<file path="src/rtl/seq_signed_multiplier.sv">
// Multi-cycle signed 8x8->16 multiplier: magnitude shift-add over 8 RUN cycles,
// then a single SIGN cycle that applies the two's-complement sign correction.
module seq_signed_multiplier (
  input  logic        clk,
  input  logic        rst_n,
  input  logic        start,
  input  logic [7:0]  a,
  input  logic [7:0]  b,
  output logic        busy,
  output logic        done,
  output logic [15:0] result
);

  typedef enum logic [1:0] {IDLE, RUN, SIGN} state_t;

  state_t      state, state_nxt;
  logic [15:0] acc;
  logic [15:0] mcand;
  logic [7:0]  mplier;
  logic [2:0]  cnt;
  logic        neg;

  // |-128| stays 0x80 when read as unsigned, so no extra width is needed.
  function automatic logic [7:0] abs8(input logic [7:0] x);
    return x[7] ? (~x + 8'd1) : x;
  endfunction

  always_ff @(posedge clk or negedge rst_n) begin
    if (!rst_n) state <= IDLE;
    else        state <= state_nxt;
  end

  always_comb begin
    state_nxt = state;
    case (state)
      IDLE:    if (start) state_nxt = RUN;
      RUN:     if (cnt == 3'd7) state_nxt = SIGN;
      SIGN:    state_nxt = IDLE;
      default: state_nxt = IDLE;
    endcase
  end

  assign busy = (state != IDLE);

  always_ff @(posedge clk or negedge rst_n) begin
    if (!rst_n) begin
      acc    <= '0;
      mcand  <= '0;
      mplier <= '0;
      cnt    <= '0;
      neg    <= 1'b0;
      done   <= 1'b0;
      result <= '0;
    end else begin
      done <= 1'b0;
      case (state)
        IDLE: if (start) begin
          mcand  <= {8'b0, abs8(a)};
          mplier <= abs8(b);
          neg    <= a[7] ^ b[7];
          acc    <= '0;
          cnt    <= '0;
        end
        RUN: begin
          if (mplier[0]) acc <= acc + mcand;
          mcand  <= mcand << 1;
          mplier <= mplier >> 1;
          cnt    <= cnt + 3'd1;
        end
        SIGN: begin
          // Negating 0 gives 0 again, so a zero product never shows as -0.
          result <= neg ? (~acc + 16'd1) : acc;
          done   <= 1'b1;
        end
        default: ;
      endcase
    end
  end

endmodule
</file>
<file path="config.mk">
export PLATFORM = asap7
export DESIGN_NAME = seq_signed_multiplier
export DESIGN_NICKNAME = d
export VERILOG_FILES = /design/src/rtl/seq_signed_multiplier.sv
export SDC_FILE = /design/constraint.sdc
export NUM_CORES = 1
export LEC_CHECK = 0
export ABC_AREA = 0
export ABC_CLOCK_PERIOD_IN_PS = 1510
export BUFFER_PORTS_ARGS = -buffer_cell BUFx3_ASAP7_75t_R
export CAP_MARGIN = 20
export CORE_MARGIN = 1.2
export CORE_UTILIZATION = 65
export CORNER = WC
export DETAILED_ROUTE_END_ITERATION = 16
export GPL_TIMING_DRIVEN = 0
export HOLD_SLACK_MARGIN = 15.0
export PLACE_DENSITY_LB_ADDON = 0.25
export SLEW_MARGIN = 5
export SYNTH_ARGS = -nofsm -noshare
export SYNTH_HDL_FRONTEND = slang
export SYNTH_SLANG_ARGS = --single-unit
</file>
<file path="constraint.sdc">
# times in ps, capacitances in fF
create_clock -name clk -period 1510 [get_ports clk]
set_input_delay 302 -clock clk [delete_from_list [all_inputs] [get_ports clk]]
set_output_delay 302 -clock clk [all_outputs]
set_load 1 [all_outputs]
</file>
# Word-level counts from Yosys, hierarchy flattened
# Cells that the tools add are included.
# op_classes
add_sub_neg,5
n_eq_ne,6
n_mux,16
n_bitwise,4
reduce_logical,7
# op_table
cell,n
2-to-1 mux 16 bit,4
one-hot mux 16 bit (2 select lines),2
2-to-1 mux 8 bit,3
"adder 16 x 1 -> 16 bit, second input constant",1
adder 16 bit,1
"adder 8 x 1 -> 8 bit, second input constant",2
inverter 16 bit,1
inverter 8 bit,2
one-hot mux 8 bit (2 select lines),1
"!= test 2 bit, second input constant",3
one-hot mux 3 bit (2 select lines),1
AND reduction 2 bit,3
2-to-1 mux 2 bit,2
one-hot mux 2 bit (2 select lines),1
nonzero test 2 bit,2
"adder 3 x 1 -> 3 bit, second input constant",1
"equality test 3 bit, second input constant",1
2-to-1 mux 3 bit,1
AND reduction 3 bit,1
"equality test 2 x 1 -> 1 bit, second input constant",1
"equality test 2 bit, second input constant",1
logical NOT 2 bit,1
2-to-1 mux 1 bit,1
XOR 1 bit,1
# totals
ff_bits,63
inputBits,19
out_inout_bits,18
word_cells,46

# Logic depth before layout (Yosys ltp)
# Gate-level depths: netlist of the first run.
# depth
word_depth,5
mapped_depth,10
ltp_nobuf,9

# Least setup slack after synthesis of the first run
# No wires, ideal clock.
# synth_timing
path_type,input to register
startpoint,input port b[2]
endpoint,register mplier[6]
setup_ps,33.3
arrival_time_ps,582.9
t_required_ps,1476.7
setup_slack_ps,893.8
stages,7
path_buffers,1
path_cell_list,OR3x1 > OR3x1 > OA21x2 > XOR2x2 > AO21x1 > AO32x1 > BUFx2
# synth_between
elab_chain_cells,5
# synth_rtl
item,line_no,text
"start, declared",8,"input logic [7:0] b,"
inverter 8 bit,25,return x[7] ? (~x + 8'd1) : x;
adder 8 x 1 -> 8 bit,25,
2-to-1 mux 8 bit,25,
2-to-1 mux 8 bit,57,IDLE: if (start) begin
one-hot mux 8 bit (2 select lines),56,case (state)
"end signal, assigned",59,mplier <= abs8(b);
"end signal, assigned",67,mplier <= mplier >> 1;
"end, declared",19,logic [7:0] mplier;
# Every way passes these cells. The select of a mux whose other input is x is not followed.
# A chain may end at the register's enable or synchronous reset.

# Worst setup path after layout of the first run
# layout_timing
startpoint,register state[1]
endpoint,output port busy
# layout_between
elab_chain_cells,1
# layout_rtl
item,line_no,text
"start, declared",16,"state_t state, state_nxt;"
"start signal, assigned",30,else state <= state_nxt;
nonzero test 2 bit,43,assign busy = (state != IDLE);
"end, declared",9,"output logic busy,"
# Every way passes these cells.

==> results of run 1 <==
-- cell families after synthesis --
family	share of synthesized area, %
compound gates	27.5
xor+xnor	12.6
fa+ha+maj	1.89
buf+inv	9.04
flops	36.0
other cells	0.0660
simple gates	12.9
-- power by group --
group,switching [mW],total (mW),internal [mW]
combinational,0.0966,0.205,0.108
sequential,0.0102,0.0715,0.0612
clock,0.0133,0.0238,0.0105
total,0.120,0.300,0.180
-- Yosys cell counts, drive strengths merged, types with 2 or more instances --
master / n / share of area (%)
OA211: 4 / 0.70
OA222: 2 / 0.53
OR2: 8 / 1.1
DFFASRHQN: 63 / 36
OAI21: 24 / 4.2
AOI21: 5 / 0.88
AND4: 3 / 0.46
AOI221: 2 / 0.62
OR4: 4 / 0.62
INV: 48 / 3.2
AND3: 15 / 2.0
BUF: 47 / 5.9
OR3: 9 / 1.2
NOR2: 9 / 1.2
AO32: 8 / 1.4
XOR2: 20 / 4.8
AO31: 2 / 0.70
MAJ: 8 / 1.6
AO222: 3 / 0.79
OA22: 4 / 0.88
NAND2: 26 / 3.4
OA21: 36 / 5.5
AO21: 48 / 6.3
AND2: 21 / 2.8
AO22: 2 / 0.40
OAI22: 12 / 2.6
AOI211: 3 / 0.79
XNOR2: 32 / 7.7
AO221: 5 / 1.1
-- how the worst min path moves through the flow --
stage,slack (ps),depth (start not counted),end
3_3_place_gp,81,1,mplier[2]
3_5_place_dp,83,1,mplier[2]
4_1_cts,82,1,mplier[2]
2_1_floorplan,78,1,mplier[2]
5_1_grt,84,1,mplier[2]
6_report,82,1,mplier[2]
-- state kept, by name, indices dropped and copies added (netlist names) --
| name | count |
|---|---|
| result | 16 |
| state | 2 |
| cnt | 3 |
| neg | 1 |
| acc | 16 |
| mplier | 8 |
| done | 1 |
| mcand | 16 |
-- area by class of cell --
cell class                      count  share of cell area (%)
Multi-Input combinational cell    317                    47.8
Sequential cell                    63                    31.4
Buffer                             47                    5.12
Timing Repair Buffer               36                    4.68
Tie cell                           63                    3.62
Inverter                           48                    2.76
Tap cell                           72                    2.76
Clock buffer                       14                    1.65
Clock inverter                      2                   0.211
-- metal layers --
| metal | up-vias | wire length (um) |
|---|---|---|
| M7 | - | 0 |
| M6 | 0 | 0 |
| M5 | 0 | 18 |
| M4 | 17 | 106 |
| M3 | 220 | 618 |
| M2 | 2492 | 389 |
| M1 | 1769 | - |
-- critical path, stage by stage, from the launching register on --
cell         delay [ps]
DFFASRHQNx1         121
NAND2x1              42
BUFx3                35
-- through the flow --
step	cell area, um^2	hold WS, ps	util (%)	setup slack [ps]
floorplan	69.0	78.3	-	894
global route	76.1	84.3	77.9	908
finish	76.1	82.0	77.9	920
CTS	75.5	82.2	77.3	918
detailed placement	74.1	83.4	75.9	858
global placement	74.1	80.9	75.9	858
==> out/metrics.cfg, run 1 <==
[run_status]
status=completed

[critical_path]
setup.worst_path.end=busy
cp_max_fo=4
reg2reg_slack_ps=938
r2r-end=acc[10]
crit_type=register to primary output
critical_path.startpoint_type=register
r2r_start=acc[1]
r2r_cells=10
startpoint=state[1]
arrival_ps=288
worstSetupEndpointType=primary output
crit_required_ps=1208

[run]
drv_cap=0

[cells_and_area]
final_cell_mix=63 x DFFASRHQNx1, 63 x TIEHIx1, 49 x BUFx2
area_growth_pct=14.8
seq_area_um2=23.9
fin_cells=662
multiInputGateArea_um2=36.4
fillers=488
antenna_cells=0
drive_gt1_share_pct=40.7
finalNetCount=605

[cts]
cts_setup_buffers=0
tritoncts=built
htreeDepth=3
hold_buffers=0
clk_pin_slew_worst_paths_ps=44
cts_max_path_buffers=2
cts_buffers=9
clkSinkCount=63
post_cts_resized=0
clk_latency_ps=95
cts_root_buf=BUFx2

[placement]
gp_congestion=0.561
port_buffers=34
place_hpwl_um=906
dp.cells=644

[global_route]
top_usage_layer=M3
grt.m2_usage_pct=19.1
grt-ovfl-total=0
grt_pass1_vias=4277
grt_usage_pct=9.29
gr-usage-m4_pct=2.42
grt_pass1_wl_um=1900
grt_max_degree=64
grt_use_m3_pct=21.1

[die]
die-area_um2=156
start_util_pct=67.9
die_w_um=12.5
io_pins=37
fp.coreArea_um2=97.6
die_h_um=12.5
rows=36

[detailed_routing]
route.vias.total=4498
ant_nets=0
routed_wl_um=1130
drc_errors=0
dr.pass1.iters=4
wire_per_inst_um=1.71
via_per_inst=6.79
drt-initial-drc-count=71

[timing]
skew_ps=10.0
final_max_slew_viol_count=0
hold_viol=0
maxSlewHeadroom_pct=63.5
rsz0062_at_grt=false
fin_setup_tns_ps=0
period_share_pct=39.1
max_freq_mhz=1690
period_needed_ps=590
setup_viol=0
tightestPinTransition_ps=117

[yosys]
yosys_warnings=1
synthFlopType=DFFASRHQNx1
yosysSeqAreaShare_pct=36.0
syn_area_per_cell_um2=0.139
ys_ff_latch=63
synth.distinct_cells=36
ys_async_sr_fraction_pct=100
syn_area_um2=66.3
syn_inst=476

[power]
power.total_uw=300
peakVddDrop_mv=1.56
power_density_nw_per_um2=3950
p_leak_nw=740

[worst_hold_path]
min-delay-start=mplier[2]
hp-class=register to register

No activity file was read; power rests on OpenSTA's default activity.
==> run 2, diff against run 1 <==
--- a/config.mk
+++ b/config.mk
@@ -5,12 +5,12 @@
 export SDC_FILE = /design/constraint.sdc
 export NUM_CORES = 1
 export LEC_CHECK = 0
-export ABC_AREA = 0
-export ABC_CLOCK_PERIOD_IN_PS = 1510
+export ABC_AREA = 1
+export ABC_CLOCK_PERIOD_IN_PS = 540
 export BUFFER_PORTS_ARGS = -buffer_cell BUFx3_ASAP7_75t_R
 export CAP_MARGIN = 20
 export CORE_MARGIN = 1.2
-export CORE_UTILIZATION = 65
+export CORE_UTILIZATION = 55
 export CORNER = WC
 export DETAILED_ROUTE_END_ITERATION = 16
 export GPL_TIMING_DRIVEN = 0
==> constraint.sdc (replaced) <==
# times in ps, capacitances in fF
create_clock -name clk -period 540 [get_ports clk]
set_input_delay 108 -clock clk [delete_from_list [all_inputs] [get_ports clk]]
set_output_delay 108 -clock clk [all_outputs]
set_load 1 [all_outputs]
==> run 2 against run 1 <==
Combinational power grew to 2.7 times the previous value. Area after synthesis grew 2.0%. Worst hold slack lost 64 ps. Die area grew 16%. Wire length grew 7.1%. First-iteration DRC count shrank 8.5%. Critical path depth grew 4. Global-route usage shrank 0.90 points. Core utilization shrank 12 points.
==> out/metrics.cfg, run 2 <==
[global_route]
top_usage_layer=M3
grt.m2_usage_pct=17.3
grt_pass1_vias=4347
grt_use_m3_pct=19.0
grt-ovfl-total=0
gr-usage-m4_pct=2.25
grt_usage_pct=8.39
grt_max_degree=64
grt_pass1_wl_um=1980

[cts]
clkSinkCount=63
cts_max_path_buffers=2
cts_setup_buffers=0
clk_latency_ps=89
tritoncts=built
htreeDepth=3
post_cts_resized=0
cts_root_buf=BUFx4
hold_buffers=0
clk_pin_slew_worst_paths_ps=32
cts_buffers=9

[timing]
maxSlewHeadroom_pct=54.2
period_needed_ps=467
setup_viol=0
hold_viol=0
fin_setup_tns_ps=0
max_freq_mhz=2140
period_share_pct=86.6
tightestPinTransition_ps=146
skew_ps=5.82
final_max_slew_viol_count=0
rsz0062_at_grt=false

[power]
power.total_uw=867
power_density_nw_per_um2=11100
p_leak_nw=737
peakVddDrop_mv=6.01

[critical_path]
reg2reg_slack_ps=73
r2r_start=state[1]
worstSetupEndpointType=register
critical_path.startpoint_type=register
crit_required_ps=595
r2r_cells=6
r2r-end=acc[1]
arrival_ps=523
cp_max_fo=10
crit_type=register to register

[detailed_routing]
ant_nets=0
drt-initial-drc-count=65
drc_errors=0
route.vias.total=4550
wire_per_inst_um=1.71
routed_wl_um=1210
via_per_inst=6.41
dr.pass1.iters=3

[worst_hold_path]
hp-class=input port to async pin

[yosys]
syn_area_per_cell_um2=0.132
syn_area_um2=67.7
syn_inst=514
synth.distinct_cells=36
synthFlopType=DFFASRHQNx1
synthDominantCellAreaShare_pct=35.3
synthTopCellsByArea=DFFASRHQNx1 35%, XOR2x2 8.3%, OAI21x1 6.6%
yosys.area.top_type=DFFASRHQNx1
ys_ff_latch=63
synth.most_common_cell=INVx1
yosysSeqAreaShare_pct=35.3
synthTopCellsByCount=82 x INVx1, 63 x DFFASRHQNx1, 50 x AO21x1
ys_async_sr_fraction_pct=100
yosys_warnings=1

[run]
drv_cap=0

[cells_and_area]
area_growth_pct=15.9
utilization_pct=65.9
drive_gt1_share_pct=25.9
top_regs=acc x16, mcand x16, result x16
final_cell_mix=82 x INVx1, 63 x DFFASRHQNx1, 63 x TIEHIx1
antenna_cells=0
finalNetCount=645
final_common_cell=INVx1

[run_status]
status=completed

[die]
fp.coreArea_um2=119
io_pins=37
rows=40
start_util_pct=56.9
die_w_um=13.5
die_h_um=13.5
die-area_um2=182

[placement]
gp_congestion=0.596
port_buffers=36
place_hpwl_um=987

[run 2: worst max-delay path, stage by stage, from the launching register on]
cell	delay, ps
DFFASRHQNx1	115
INVx2	46
NOR2x1	63
INVx1	65
BUFx2	72
OR3x1	56
OAI21x1	14
[run 2: cells by family after synthesis]
logic type | after synthesis | synth area share, %
buffers and inverters | 117 | 9.59
flip-flops | 63 | 35.3
adder cells (fa/ha/maj) | 6 | 1.27
XOR/XNOR | 41 | 9.80
AO/OA/AOI/OAI | 157 | 25.6
other | 1 | 0.0646
AND/OR/NAND/NOR | 129 | 18.4
[run 2: area by class of cell]
type / instances / area (um^2)
Sequential cell: 63 / 23.9
Buffer: 26 / 2.33
Tap cell: 80 / 2.33
Multi-Input combinational cell: 333 / 37.3
Fill cell: 634 / 40.6
Tie cell: 63 / 2.76
Timing Repair Buffer: 38 / 3.70
Clock buffer: 15 / 1.92
Clock inverter: 1 / 0.0729
Inverter: 91 / 4.16
[run 2: metrics by stage]
stage                     cells  area (um^2)  hold slack, ps  setup slack, ps
after floorplan             576         70.4            78.3              107
after global placement      692         75.9            81.1             75.7
after detailed placement    692         75.9            82.4             74.9
after CTS                   708         77.9            47.1             70.1
after global routing        710         78.4            15.5             54.2
final                       710         78.4            17.7             72.6
[run 2: metal layers]
metal	share of wire [%]	routed length, um
M2	36	436
M3	55	663
M4	7.4	90
M5	1.7	21
M6	0	0
M7	0	0
[run 2: how the worst max path moves through the flow]
stage | slack, ps | cells after the start | startpoint | to
floorplan | 107 | 8 | acc[0] | acc[10]
global placement | 76 | 8 | acc[0] | acc[10]
detailed placement | 75 | 8 | acc[0] | acc[10]
CTS | 70 | 8 | acc[0] | acc[10]
global route | 54 | 6 | state[1] | acc[1]
finish | 73 | 6 | state[1] | acc[1]
[run 2: power by group]
group | internal (mW) | switching, mW | leakage, nW | total (mW)
clock network | 0.0520 | 0.0370 | 35.2 | 0.0890
registers | 0.176 | 0.0456 | 143 | 0.222
logic | 0.262 | 0.294 | 559 | 0.556
==> run 3, diff against run 2 <==
--- a/config.mk
+++ b/config.mk
@@ -15,7 +15,7 @@
 export DETAILED_ROUTE_END_ITERATION = 16
 export GPL_TIMING_DRIVEN = 0
 export HOLD_SLACK_MARGIN = 15.0
-export PLACE_DENSITY_LB_ADDON = 0.25
+export PLACE_DENSITY = 0.83
 export SLEW_MARGIN = 5
 export SYNTH_ARGS = -nofsm -noshare
 export SYNTH_HDL_FRONTEND = slang
==> run 3 against run 2 <==
Die area unchanged. Non-clock buffer count up 1. Via count up 1.2%. Critical path depth unchanged. Setup slack worse by 9.1 ps. Sequential share of layout area up 0.097 points. Core utilization down 0.21 points. Largest cell class unchanged. Register-to-register slack worse by 9 ps. Cell count unchanged. Combinational power about the same. Clock skew down 0.52 ps.
==> out/metrics.cfg, run 3 (synthesis results as in run 2) <==
[run_status]
status=completed

[cts]
cts_max_path_buffers=2
clkSinkCount=63
cts_setup_buffers=0
tritoncts=built
hold_buffers=0
htreeDepth=3
cts_buffers=9
clk_latency_ps=88
post_cts_resized=0
clk_pin_slew_worst_paths_ps=29
cts_root_buf=BUFx4

[critical_path]
r2r_cells=6
cp_max_fo=10
worstSetupEndpointType=register
crit_type=register to register
critical_path.startpoint_type=register
arrival_ps=532
crit_required_ps=595

[cells_and_area]
fin_cells=710
finalNetCount=646
drive_gt1_share_pct=25.9
antenna_cells=0
final_cell_mix=82 x INVx1, 63 x DFFASRHQNx1, 63 x TIEHIx1
utilization_pct=65.7
top_regs=acc x16, mcand x16, result x16
area_growth_pct=15.5
multiInputGateArea_um2=37.3
stdcell_area_um2=78.2
fillers=638
seq_area_um2=23.9
final_common_cell=INVx1

[global_route]
grt_pass1_wl_um=2000
grt-ovfl-total=0
grt_usage_pct=8.47
grt_max_degree=64
grt_pass1_vias=4334

[placement]
port_buffers=36
dp.cells=692
place_hpwl_um=994
placed_cell_area_um2=75.9
gp_congestion=0.608
pre_cts_ws_ps=69.1

[detailed_routing]
routed_wl_um=1220
ant_nets=0
wire_per_inst_um=1.71
route.vias.total=4603
dr.pass1.iters=4
drc_errors=0
drt-initial-drc-count=73
via_per_inst=6.48

[run]
drv_cap=0

[timing]
setup_ws_ps=63.4
max_freq_mhz=2100
period_needed_ps=477
whs_ps=43.8
final_max_slew_viol_count=0
fin_setup_tns_ps=0
maxSlewHeadroom_pct=54.6
period_share_pct=88.3
setup_viol=0
skew_ps=5.30
hold_viol=0
tightestPinTransition_ps=145
rsz0062_at_grt=false

[die]
start_util_pct=56.9
die_w_um=13.5
rows=40
die_h_um=13.5
fp.coreArea_um2=119
die-area_um2=182
io_pins=37

[power]
p_leak_nw=731
power.total_uw=854
peakVddDrop_mv=5.84
power_density_nw_per_um2=10900

[worst_hold_path]
hp-class=input port to async pin

## run 3: path summary, 6_finish.rpt
| kind | slack [ps] | to | startpoint |
|---|---|---|---|
| setup / recovery | 63 | acc[1] | state[1] |
| hold / removal | 44 | acc[12] | rst_n |
| setup reg to reg | 63 | acc[1] | state[1] |
| hold reg to reg | 82 | mplier[4] | mplier[4] |
| max in group asynchronous | 366 | state[1] | rst_n |
| min in group clk | 50 | mcand[0] | a[0] |
## run 3: area by class of cell
class | instances | area share, %
Buffer | 26 | 2.98
Clock buffer | 15 | 2.03
Inverter | 91 | 5.32
Multi-Input combinational cell | 333 | 47.7
Sequential cell | 63 | 30.6
Tap cell | 80 | 2.98
Tie cell | 63 | 3.53
Timing Repair Buffer | 39 | 4.94
## run 3: critical path, cell delays in order (launching register included)
cell and delay [ps]:
DFFASRHQNx1 115, INVx2 48, NOR2x1 68, INVx1 67, BUFx2 71, OR3x1 57, OAI21x1 14
## run 3: power breakdown
| part | leakage [nW] | switching, mW | internal (mW) | total [mW] |
|---|---|---|---|---|
| Sequential | 143 | 0.0454 | 0.176 | 0.222 |
| Clock | 26.2 | 0.0343 | 0.0398 | 0.0742 |
| Combinational | 562 | 0.295 | 0.262 | 0.558 |
## run 3: layer usage
layer  vias up  part of all wire, %  wire [um]  track usage [%]
M7           -                    0          0                0
M6           0                    0          0                0
M5           0                  1.9         23             2.30
M4          26                  7.7         94             2.03
M3         205                   54        656             18.7
M2        2559                   36        442             18.0
M1        1813                    -          -                -
